File: src/rtl/pipelined_segmented_fan_if.sv
// Handshake bundle for pipelined_segmented_fan.
// Input side: in_valid/in_ready with the leaf operands, vec_ids and lane_en.
// Output side: out_valid/out_ready with the N-1 node sums, node vec_ids and
// node valid flags (node index = (N - (N>>l)) + i for node i of level l+1).
// Modports: slave is the reduction block, master is whoever drives it.
interface pipelined_segmented_fan_if #(
  parameter int N = 16,
  parameter int W = 8,
  parameter int V = 3
);
  localparam int S = W + $clog2(N);

  logic                    in_valid;
  logic                    in_ready;
  logic [N-1:0][W-1:0]     operands;
  logic [N-1:0][V-1:0]     vec_ids;
  logic [N-1:0]            lane_en;
  logic                    out_valid;
  logic                    out_ready;
  logic [N-2:0][S-1:0]     id_sums;
  logic [N-2:0][V-1:0]     id_vecs;
  logic [N-2:0]            id_valids;

  modport master (
    output in_valid, operands, vec_ids, lane_en, out_ready,
    input  in_ready, out_valid, id_sums, id_vecs, id_valids
  );

  modport slave (
    input  in_valid, operands, vec_ids, lane_en, out_ready,
    output in_ready, out_valid, id_sums, id_vecs, id_valids
  );
endinterface

File: src/rtl/pipelined_segmented_fan.sv
// Pipelined, vector-ID-aware forwarding adder network.
// Reduces N operands pairwise in a log2(N)-level binary tree; every one of the
// N-1 tree nodes reports its sum, the vec_id of its lowest-index enabled leaf
// and a flag telling whether all enabled leaves under it share that vec_id.
// Ports:
//   clk  - rising-edge clock
//   rst  - synchronous active-high reset (flushes every in-flight beat)
//   bus  - slave side of pipelined_segmented_fan_if (valid/ready in and out)
// One pipeline stage per tree level; the whole pipe stalls together while the
// output holds a beat that downstream does not take.
module pipelined_segmented_fan #(
  parameter int N      = 16,
  parameter int W      = 8,
  parameter int V      = 3,
  parameter int SIGNED = 0
) (
  input  logic                   clk,
  input  logic                   rst,
  pipelined_segmented_fan_if.slave bus
);

  localparam int L = $clog2(N);
  localparam int S = W + L;

  typedef struct packed {
    logic [S-1:0] sum;
    logic [V-1:0] id;
    logic         present;  // at least one enabled leaf below
    logic         homog;    // enabled leaves below agree on id
  } node_t;

  // Sign- or zero-extend a leaf operand to the node sum width.
  function automatic logic [S-1:0] extend(input logic [W-1:0] op);
    logic fill;
    fill = (SIGNED != 32'sd0) ? op[W-1] : 1'b0;
    return {{L{fill}}, op};
  endfunction

  // Combine two sibling nodes; a is the lower-index child. A node with no
  // enabled leaf reports id 0 so id_vecs reads 0 for empty subtrees.
  function automatic node_t merge_nodes(input node_t a, input node_t b);
    node_t m;
    m.sum     = a.sum + b.sum;
    m.present = a.present | b.present;
    m.id      = a.present ? a.id : (b.present ? b.id : {V{1'b0}});
    m.homog   = (a.homog | ~a.present) & (b.homog | ~b.present)
              & ~(a.present & b.present & (a.id != b.id));
    return m;
  endfunction

  // lvl_in_s[k] holds the children feeding stage k (leaves for stage 0).
  // next_s[k] / data_r[k] use the global node numbering; stage k fills the
  // nodes of levels 1..k+1 and leaves the rest at zero.
  node_t [N-1:0] lvl_in_s [L];
  node_t [N-2:0] next_s   [L];
  node_t [N-2:0] data_r   [L];
  logic  [L-1:0] valid_r;
  logic          advance_s;

  assign advance_s    = ~valid_r[L-1] | bus.out_ready;
  assign bus.in_ready = advance_s;
  assign bus.out_valid = valid_r[L-1];

  // Leaf preparation, tree-level merge per stage and carry of lower levels.
  always_comb begin
    for (int k = 0; k < L; k++) begin
      lvl_in_s[k] = '0;
      next_s[k]   = '0;
    end
    for (int j = 0; j < N; j++) begin
      lvl_in_s[0][j].sum     = bus.lane_en[j] ? extend(bus.operands[j]) : {S{1'b0}};
      lvl_in_s[0][j].id      = bus.vec_ids[j];
      lvl_in_s[0][j].present = bus.lane_en[j];
      lvl_in_s[0][j].homog   = 1'b1;
    end
    for (int k = 1; k < L; k++) begin
      // Children of stage k are the level-k nodes held by stage k-1.
      for (int i = 0; i < (N >> k); i++) begin
        lvl_in_s[k][i] = data_r[k-1][(N - (N >> (k - 1))) + i];
      end
      // Lower levels ride along unchanged so the whole beat exits together.
      for (int j = 0; j < N - (N >> k); j++) begin
        next_s[k][j] = data_r[k-1][j];
      end
    end
    for (int k = 0; k < L; k++) begin
      for (int i = 0; i < (N >> (k + 1)); i++) begin
        next_s[k][(N - (N >> k)) + i] = merge_nodes(lvl_in_s[k][2*i], lvl_in_s[k][2*i+1]);
      end
    end
  end

  // Pipeline registers: advance together, bubbles carry zeroed data so the
  // outputs read 0 whenever out_valid is low.
  always_ff @(posedge clk) begin
    if (rst) begin
      valid_r <= '0;
      for (int k = 0; k < L; k++) begin
        data_r[k] <= '0;
      end
    end else if (advance_s) begin
      valid_r   <= {valid_r[L-2:0], bus.in_valid};
      data_r[0] <= bus.in_valid ? next_s[0] : '0;
      for (int k = 1; k < L; k++) begin
        data_r[k] <= valid_r[k-1] ? next_s[k] : '0;
      end
    end
  end

  // Unpack the last stage onto the output bus.
  always_comb begin
    bus.id_sums   = '0;
    bus.id_vecs   = '0;
    bus.id_valids = '0;
    for (int j = 0; j < N - 1; j++) begin
      bus.id_sums[j]   = data_r[L-1][j].sum;
      bus.id_vecs[j]   = data_r[L-1][j].id;
      bus.id_valids[j] = data_r[L-1][j].homog & data_r[L-1][j].present;
    end
  end

endmodule

File: src/flat_wrapper.sv
// flat-port wrapper written by rule: the top's interface ports become plain ports
module pipelined_segmented_fan_flat 
#(
  parameter int N      = 16,
  parameter int W      = 8,
  parameter int V      = 3,
  parameter int SIGNED = 0
)
  (clk, rst, bus_in_valid, bus_operands, bus_vec_ids, bus_lane_en, bus_out_ready, bus_in_ready, bus_out_valid, bus_id_sums, bus_id_vecs, bus_id_valids);
  pipelined_segmented_fan_if #(.N(N), .W(W), .V(V)) bus_i ();
  input  logic clk;
  input  logic rst;
  input wire logic [$bits(bus_i.in_valid)-1:0] bus_in_valid;
  input wire logic [$bits(bus_i.operands)-1:0] bus_operands;
  input wire logic [$bits(bus_i.vec_ids)-1:0] bus_vec_ids;
  input wire logic [$bits(bus_i.lane_en)-1:0] bus_lane_en;
  input wire logic [$bits(bus_i.out_ready)-1:0] bus_out_ready;
  output wire logic [$bits(bus_i.in_ready)-1:0] bus_in_ready;
  output wire logic [$bits(bus_i.out_valid)-1:0] bus_out_valid;
  output wire logic [$bits(bus_i.id_sums)-1:0] bus_id_sums;
  output wire logic [$bits(bus_i.id_vecs)-1:0] bus_id_vecs;
  output wire logic [$bits(bus_i.id_valids)-1:0] bus_id_valids;
  assign bus_i.in_valid = bus_in_valid;
  assign bus_i.operands = bus_operands;
  assign bus_i.vec_ids = bus_vec_ids;
  assign bus_i.lane_en = bus_lane_en;
  assign bus_i.out_ready = bus_out_ready;
  assign bus_in_ready = bus_i.in_ready;
  assign bus_out_valid = bus_i.out_valid;
  assign bus_id_sums = bus_i.id_sums;
  assign bus_id_vecs = bus_i.id_vecs;
  assign bus_id_valids = bus_i.id_valids;
  pipelined_segmented_fan #(.N(N), .W(W), .V(V), .SIGNED(SIGNED)) u_core (.clk(clk), .rst(rst), .bus(bus_i));
endmodule
File: config.mk
export PLATFORM = asap7
export DESIGN_NAME = pipelined_segmented_fan_flat
export DESIGN_NICKNAME = d
export VERILOG_FILES = /design/src/rtl/pipelined_segmented_fan_if.sv /design/src/rtl/pipelined_segmented_fan.sv /design/src/flat_wrapper.sv
export SDC_FILE = /design/constraint.sdc
export NUM_CORES = 1
export LEC_CHECK = 0
export ABC_AREA = 1
export BUFFER_PORTS_ARGS = -buffer_cell BUFx4_ASAP7_75t_R
export CAP_MARGIN = 0
export CORE_UTILIZATION = 45
export CORNER = BC
export CTS_CLUSTER_SIZE = 30
export DETAILED_ROUTE_END_ITERATION = 16
export PLACE_DENSITY = 0.76
export SLEW_MARGIN = 15
export SYNTH_ARGS = -nofsm -noshare
export SYNTH_HDL_FRONTEND = slang
export SYNTH_SLANG_ARGS = --single-unit
File: constraint.sdc
# times in ps, capacitances in fF
create_clock -name clk -period 450 [get_ports clk]
set_input_delay 67.5 -clock clk [delete_from_list [all_inputs] [get_ports clk]]
set_output_delay 67.5 -clock clk [all_outputs]
set_load 1 [all_outputs]
==> metrics.cfg, run 1 <==
[status]
status=finished, final reports clean

[run]
drv_cap=0

[final_layout]
area_growth_pct=6.451
seq_area_um2=207.9
stdcell_count=4209
layout-drive-gt1-share_pct=21.93
n_fill_cell=5123
multiInputGateArea_um2=211.5
final_nets=4096
antenna_cells=0

[logic_synthesis]
ys_ff_latch=713
synthFlopType=DFFHQNx1
ys_async_sr_fraction_pct=0
yosysTopAreaCellShare_pct=42.14
synth-compound-area-share_pct=23.88
synth_common_cells=INVx1 (816), DFFHQNx1 (713), AO32x1 (521), BUFx2 (346), NAND2x1 (294)
yosysMostFrequentCell=INVx1
synth_xor_area_share_pct=6.099
netlist_area_um2=493.4
avgSynthCellArea_um2=0.1288
synthTopCellsByArea=DFFHQNx1 (42%), AO32x1 (12%), INVx1 (7.2%), NAND2x1 (5.2%), BUFx2 (5.1%)
yosysUniqueCellTypes=37
synth_top_cell_by_area=DFFHQNx1
synthSimpleGateAreaFrac_pct=10.95
synth_fa_ha_area_share_pct=1.935
yosysSeqAreaShare_pct=42.14
synth_comb_area_leader=compound AO/OA/AOI/OAI gates
ys_warn_count=1
netlist_instances=3831

[clock_tree]
cts_sinks=713
h-tree-depth=2
post-cts-setup-buffer-count=0
cts_buffers=35
cts_tree=built
cts_resized=0
clockBufferDepth=3
clk-insertion-delay-late_ps=75
holdBufCountCts=0
root_buffer=BUFx8
clk_pin_slew_ps=19

[detailed_routing]
wl_um=11530
vias=33010
final_antenna_net_count=0
drc=0
drt-initial-drc-count=1163
routedWlPerCell_um=2.740
first_pass_iters=6
vias_per_cell=7.843

[floorplanning]
die_w_um=35.11
initial_utilization_pct=45.33
rows=122
ios=438
core_area_um2=1089
die_h_um=35.11
die-area_um2=1233

[grt]
gr-usage-all-layers_pct=10.93
grt_pass1_wl_um=16780
gr-total-overflow=0
grt_pass1_vias=28920
grt_start_max_net_pins=149

[hold_path]
hold_path_class=primary input to flip-flop

[timing]
max_freq_mhz=3057
setup_viol=0
slew_headroom_pct=16.22
min_period_ps=327.1
fin_skew_ps=8.053
hold_viol_final=0
tns_ps=0
slew_viol_final=0
tightestPinTransition_ps=268.1
rsz0062_at_grt=no
period_share_pct=72.69
worst_slack_ps=122.9

[power]
p_per_area_nw_per_um2=8955
leakage_nw=334.2
p_total_mw=4.704
ir_worst_vdd_v=0.003926

[placed_design]
place_hpwl_um=9003
routabilityCongestion=0.5937
dp.cells=4145
portBuffers=403
pre_cts_slack_ps=124.8

[critical_path]
required_ps=506
cp.arrival_ps=384
cp-start-kind=flip-flop
path_class=flip-flop to flip-flop
crit_fanout=139
end_kind=flip-flop

worst paths after layout:
path | endpoint | slack, ps | cells after the start | from
max | u_core.data_r[0][724]$_SDFFCE_PN0P_ | 123 | 5 | u_core.valid_r[3]$_SDFFE_PP0P_
min | u_core.data_r[0][19]$_SDFFCE_PN0P_ | 27 | 3 | bus_vec_ids[9]
max reg2reg | u_core.data_r[0][724]$_SDFFCE_PN0P_ | 123 | 5 | u_core.valid_r[3]$_SDFFE_PP0P_
min reg2reg | u_core.data_r[0][834]$_SDFFCE_PN0P_ | 29 | 1 | u_core.data_r[0][579]$_SDFFCE_PN0P_
critical path, cell delays in order, from the launching register on:
cell      delay [ps]
DFFHQNx1          45
NOR2x2            20
AND2x6            47
INVx3             13
BUFx3             35
OAI22x1           38
state kept, by name (all words and copies together), names as in the netlist:
signal          count
u_core.data_r     709
u_core.valid_r      4
metal layers:
metal,vias to the layer above,track usage (%),part of all wire (%),wire (µm)
M7,-,0,0,0
M6,0,0,0.0087,1
M5,6,2.376,3.7,429
M4,341,4.209,14,1641
M3,2315,22.25,48,5575
M2,17820,24.48,34,3886
M1,12530,-,-,-
metrics by stage:
stage	util, %	hold slack (ps)	instance area, µm²
floorplan	-	33.44	494.9
global placement	46.80	33.91	509.5
detailed placement	46.80	33.98	509.5
CTS	48.22	23.40	524.9
global route	48.25	23.90	525.2
finish	48.25	26.99	525.2
cell type report:
class,count,area share (%)
well taps,306,1.699
inverters,819,6.851
multi-input cells,1846,40.27
repair buffers,428,8.369
flip-flops and latches,713,39.58
tie cells,34,0.2831
clock inverters,9,0.2082
clock buffers,54,2.737
power by group:
part / leakage (nW) / total (mW) / switching [mW] / internal [mW]
Sequential: 117 / 2.45 / 0.0295 / 2.42
Combinational: 202 / 0.500 / 0.283 / 0.217
Clock: 14.9 / 1.75 / 0.844 / 0.907
Total: 334 / 4.70 / 1.16 / 3.55
cells in the final DEF (no fill, tap or decap), drive strengths merged:
| master | Yosys | final |
|---|---|---|
| AOI22 | 2 | 2 |
| AO32 | 521 | 521 |
| BUF | 452 | 482 |
| OR3 | 1 | 1 |
| CKINVDC | 0 | 1 |
| AO221 | 4 | 4 |
| FA | 23 | 23 |
| NAND3 | 5 | 5 |
| OR2 | 4 | 4 |
| AO21 | 76 | 76 |
| AOI21 | 67 | 67 |
| DFFHQN | 713 | 713 |
| AO22 | 44 | 44 |
| AND3 | 39 | 39 |
| AND4 | 1 | 1 |
| OA21 | 26 | 26 |
| NOR2 | 160 | 160 |
| AO31 | 1 | 1 |
| INV | 819 | 827 |
| OA211 | 8 | 8 |
| MAJ | 37 | 37 |
| AND2 | 80 | 80 |
| OAI21 | 160 | 160 |
| TIELO | 1 | 34 |
| OAI22 | 92 | 92 |
| XOR2 | 94 | 94 |
| NAND2 | 308 | 308 |
| XNOR2 | 93 | 93 |
kinds of logic after synthesis:
logic type | Yosys count
AOI/OAI and AO/OA | 1001
buffers and inverters | 1271
xor gates and xnor gates | 187
DFF | 713
other | 1
adders and majority gates | 60
and+or+nand+nor | 598
Note: power is estimated with default switching activity, not from simulation.
==> run 2, diff against run 1 <==
==> constraint.sdc (replaced) <==
# times in ps, capacitances in fF
create_clock -name clk -period 340 [get_ports clk]
set_input_delay 51 -clock clk [delete_from_list [all_inputs] [get_ports clk]]
set_output_delay 51 -clock clk [all_outputs]
set_load 1 [all_outputs]
==> run 2 against run 1 <==
Net effect: highest routed layer unchanged; largest cell class unchanged; worst hold slack worse by 16 ps; clock-buffer cell count down 1; first-iteration DRC count down 8.4%; largest power group unchanged; sequential cell count unchanged; routed wire length up 1.6%; non-clock buffer count up 14; critical path depth unchanged; clock power up 29%; final cell count up 0.24%.
==> metrics.cfg, run 2 (same netlist as run 1, synthesis figures left out) <==
[floorplanning]
initial_utilization_pct=45.33
ios=438
die-area_um2=1233
rows=122
die_h_um=35.11
core_area_um2=1089
die_w_um=35.11

[placed_design]
dpl_cell_area_um2=511.0
dp.cells=4158
place_hpwl_um=9140
routabilityCongestion=0.5945
portBuffers=403

[grt]
grt_pass1_vias=28860
gr-usage-all-layers_pct=11.09
gr-total-overflow=0
grt_pass1_wl_um=16940
grt_start_max_net_pins=154

[power]
p_int_mw=4.642
p_total_mw=6.160
leakage_nw=335.8
pwr-share-clk_pct=36.5
combPwrFrac_pct=10.8
ir_worst_vdd_v=0.007112
pwr-share-seq_pct=52.7
p_sw_share_pct=24.64
p_per_area_nw_per_um2=11710
p_switching_mw=1.518

[critical_path]
critPathMaxStageDelay_ps=46
required_ps=398
crit_path_top_delay_cell=DFFHQNx1
crit_fanout=64
cp.arrival_ps=349
r2r_setup_slack_ps=49
cp-start-kind=flip-flop
end_kind=flip-flop
path_cells=NOR2x2 > AND2x6 > INVx3 > BUFx6f > OAI22x1
path_class=flip-flop to flip-flop

[clock_tree]
clk_pin_slew_ps=17
h-tree-depth=2
cts_buffers=35
root_buffer=BUFx8
clockBufferDepth=3
post-cts-setup-buffer-count=0
cts_resized=0
clk-insertion-delay-late_ps=78
holdBufCountCts=0
cts_sinks=713
cts_tree=built

[detailed_routing]
routedWlPerCell_um=2.779
final_antenna_net_count=0
first_pass_iters=4
vias=32990
wl_um=11720
drc=0
drt-initial-drc-count=1065
vias_per_cell=7.820

[final_layout]
design_area_um2=526.1
area_growth_pct=6.628
largest_reg_flops=709
final_cell_mix=INVx1 (811), DFFHQNx1 (713), AO32x1 (521), BUFx4 (403), NAND2x1 (294)
reg.largest.list=u_core.data_r (709), u_core.valid_r (4)
n_fill_cell=5235
final_nets=4110
layout-drive-gt1-share_pct=22.13
regMostFlops=u_core.data_r
antenna_cells=0
stdcell_count=4219
final_common_cell=INVx1

[timing]
tns_ps=0
period_share_pct=85.72
max_freq_mhz=3431
slew_headroom_pct=25.96
rsz0062_at_grt=no
hold_viol_final=0
slew_viol_final=0
min_period_ps=291.4
fin_skew_ps=11.34
setup_viol=0
whs_ps=10.75
tightestPinTransition_ps=236.9

[status]
status=finished, final reports clean

[hold_path]
hold_path_class=primary input to flip-flop

[run]
drv_cap=0

## run 2: layer usage
metal / global-route usage [%] / wire (µm) / vias to the layer above
M6: 0 / 26 / 0
M4: 4.649 / 1642 / 317
M3: 22.63 / 5708 / 2195
M7: 0 / 0 / -
M2: 24.39 / 3919 / 17910
M1: - / - / 12550
M5: 2.444 / 428 / 14
## run 2: critical path, delay by kind of cell (launching register included)
family | cells | cell delay (ps)
buffers and inverters | 2 | 62
DFF | 1 | 46
AOI/OAI and AO/OA | 1 | 29
and+or+nand+nor | 2 | 53
## run 2: area by class of cell
type | count | area, µm² | share of cell area [%]
Clock inverter | 6 | 0.6124 | 0.1164
Inverter | 819 | 35.98 | 6.839
Clock buffer | 53 | 13.87 | 2.635
Tie cell | 34 | 1.487 | 0.2827
Sequential cell | 713 | 207.9 | 39.52
Multi-Input combinational cell | 1846 | 211.5 | 40.20
Timing Repair Buffer | 442 | 45.82 | 8.710
Tap cell | 306 | 8.923 | 1.696
## run 2: per-stage QoR
stage	setup WS (ps)	utilization (%)
6_report	48.55	48.33
5_1_grt	63.07	48.33
4_1_cts	98.08	48.27
3_5_place_dp	67.96	46.94
3_3_place_gp	68.33	46.94
2_1_floorplan	94.31	-
## run 2: power groups by stage
| stage | clock (mW) | sequential (mW) | combinational, mW |
|---|---|---|---|
| CTS | 2.25 | 3.25 | 0.661 |
| global placement | 0 | 3.36 | 0.656 |
| floorplan | 0 | 3.35 | 0.540 |
| detailed placement | 0 | 3.36 | 0.660 |
| finish | 2.25 | 3.25 | 0.667 |
| global route | 2.32 | 3.25 | 0.691 |
## run 2: path summary, 6_finish.rpt
check,start,to,cells past startpoint
setup / recovery,u_core.valid_r[3]$_SDFFE_PP0P_,u_core.data_r[0][918]$_SDFFCE_PN0P_,5
hold / removal,bus_vec_ids[27],u_core.data_r[0][70]$_SDFFCE_PN0P_,3
setup reg to reg,u_core.valid_r[3]$_SDFFE_PP0P_,u_core.data_r[0][918]$_SDFFCE_PN0P_,5
hold reg to reg,u_core.data_r[0][664]$_SDFFCE_PN0P_,u_core.data_r[0][919]$_SDFFCE_PN0P_,1
==> run 3, diff against run 2 <==
--- a/config.mk
+++ b/config.mk
@@ -12,7 +12,7 @@
 export CORNER = BC
 export CTS_CLUSTER_SIZE = 30
 export DETAILED_ROUTE_END_ITERATION = 16
-export PLACE_DENSITY = 0.76
+export PLACE_DENSITY = 0.77
 export SLEW_MARGIN = 15
 export SYNTH_ARGS = -nofsm -noshare
 export SYNTH_HDL_FRONTEND = slang
==> run 3 against run 2 <==
Net effect: the run now ends with slew limit, setup timing unresolved; routed wire length decreased by 1.7%; die area did not move; sequential cell count unchanged; design area about the same; combinational power decreased by 1%; utilization barely moved; sequential power barely moved; clock-buffer cell count decreased by 4; total power decreased by 1.1%.
==> metrics.cfg, run 3 (same netlist as run 1, synthesis figures left out) <==
[clock_tree]
cts_tree=built
cts_sinks=713
clockBufferDepth=3
cts_buffers=35
holdBufCountCts=0
clk_pin_slew_ps=16
h-tree-depth=2
clk-insertion-delay-late_ps=77
root_buffer=BUFx8
cts_resized=0
post-cts-setup-buffer-count=0

[detailed_routing]
final_antenna_net_count=0
routedWlPerCell_um=2.727
wl_um=11520
vias=33100
vias_per_cell=7.835
drc=0
first_pass_iters=4
drt-initial-drc-count=1130

[critical_path]
cp.arrival_ps=413
required_ps=408
path_class=flip-flop to flip-flop
path_cells=NOR2x2 > NOR2x2 > BUFx6f > AO32x1
cp-start-kind=flip-flop
crit_fanout=131
cp-startpoint=u_core.valid_r[3]$_SDFFE_PP0P_
crit_path_top_delay_cell=AO32x1
cpMostUsedCell=NOR2x2
critPathMaxStageDelay_ps=72
r2r-start=u_core.valid_r[3]$_SDFFE_PP0P_
end_kind=flip-flop

[final_layout]
regMostFlops=u_core.data_r
final_common_cell=INVx1
layout-drive-gt1-share_pct=22.23
final_nets=4112
final_cell_mix=INVx1 (811), DFFHQNx1 (713), AO32x1 (521), BUFx4 (403), NAND2x1 (294)
n_fill_cell=5169
largest_reg_flops=709
area_growth_pct=6.705
multiInputGateArea_um2=211.5
antenna_cells=0
seq_area_um2=207.9
reg.largest.list=u_core.data_r (709), u_core.valid_r (4)

[floorplanning]
rows=122
core_area_um2=1089
die-area_um2=1233
die_h_um=35.11
ios=438
initial_utilization_pct=45.33
die_w_um=35.11

[grt]
grt_pass1_wl_um=16770
grt_start_max_net_pins=186
gr-total-overflow=0
grt_pass1_vias=28920
gr-usage-all-layers_pct=10.89

[hold_path]
hold_path_class=primary input to flip-flop
worstHoldStart=bus_vec_ids[22]

[timing]
min_period_ps=344.9
hold_viol_final=0
slew_headroom_pct=-28.63
period_share_pct=101.4
fin_skew_ps=9.568
setup_viol=43
whs_ps=9.313
worst_slack_ps=-4.852
max_freq_mhz=2900
rsz0062_at_grt=no
tightestPinTransition_ps=411.6
slew_viol_final=90

[power]
ir_worst_vdd_v=0.006942
p_per_area_nw_per_um2=11580
leakage_nw=336.0

[run]
drv_cap=0

[status]
status=finished with violations
violations=slew limit, setup timing

[placed_design]
routabilityCongestion=0.6022
place_hpwl_um=9036
pre_cts_slack_ps=68.02
portBuffers=403

-- run 3: cell types whose count changed in the layout (fill, tap and decap cells not counted), moves of 2 or more --
cell / change
INVx6: -3
CKINVDCx5p33: +2
BUFx3: +2
INVx3: +5
BUFx4f: -4
BUFx2: +3
BUFx16f: -3
-- run 3: worst paths after layout --
path                                         end  slack, ps  depth (start not counted)
max          u_core.data_r[0][281]$_SDFFCE_PN0P_         -5                          4
min           u_core.data_r[0][54]$_SDFFCE_PN0P_          9                          3
max reg2reg  u_core.data_r[0][281]$_SDFFCE_PN0P_         -5                          4
min reg2reg  u_core.data_r[0][766]$_SDFFCE_PN0P_         30                          1
-- run 3: worst max-delay path, delay by kind of cell (launching register included) --
| family | cells | cell delay, ps |
|---|---|---|
| AND/OR/NAND/NOR | 2 | 59 |
| buffers and inverters | 1 | 31 |
| flip-flops | 1 | 44 |
| AO/OA/AOI/OAI | 1 | 72 |
-- run 3: layout make-up --
| cell class | instances | area share (%) |
|---|---|---|
| multi-input combinational | 1846 | 40.17 |
| sequential | 713 | 39.49 |
| timing repair buffer | 444 | 8.726 |
| inverter | 819 | 6.834 |
| clock buffer | 49 | 2.398 |
| tap | 306 | 1.695 |
| clock inverter | 13 | 0.4015 |
| tie | 34 | 0.2825 |
-- run 3: power breakdown --
part / switching [mW] / internal, mW
clock network: 1.12 / 1.06
registers: 0.0399 / 3.21
logic: 0.371 / 0.289
total: 1.53 / 4.56
-- run 3: per-stage QoR --
| stage | util [%] | power, mW | TNS, ps | area (µm²) | std cells |
|---|---|---|---|---|---|
| 2_1_floorplan | - | 3.890 | 0 | 494.9 | 3864 |
| 3_3_place_gp | 47.01 | 4.009 | 0 | 511.8 | 4162 |
| 3_5_place_dp | 47.01 | 4.014 | 0 | 511.8 | 4162 |
| 4_1_cts | 48.36 | 6.097 | 0 | 526.5 | 4224 |
| 5_1_grt | 48.36 | 6.197 | 0 | 526.5 | 4224 |
| 6_report | 48.36 | 6.094 | -123.0 | 526.5 | 4224 |
-- run 3: per-layer routing --
metal / track usage (%) / wire length [µm]
M4: 4.395 / 1579
M2: 24.20 / 3926
M6: 0 / 9
M3: 22.33 / 5625
M7: 0 / 0
M5: 2.173 / 378
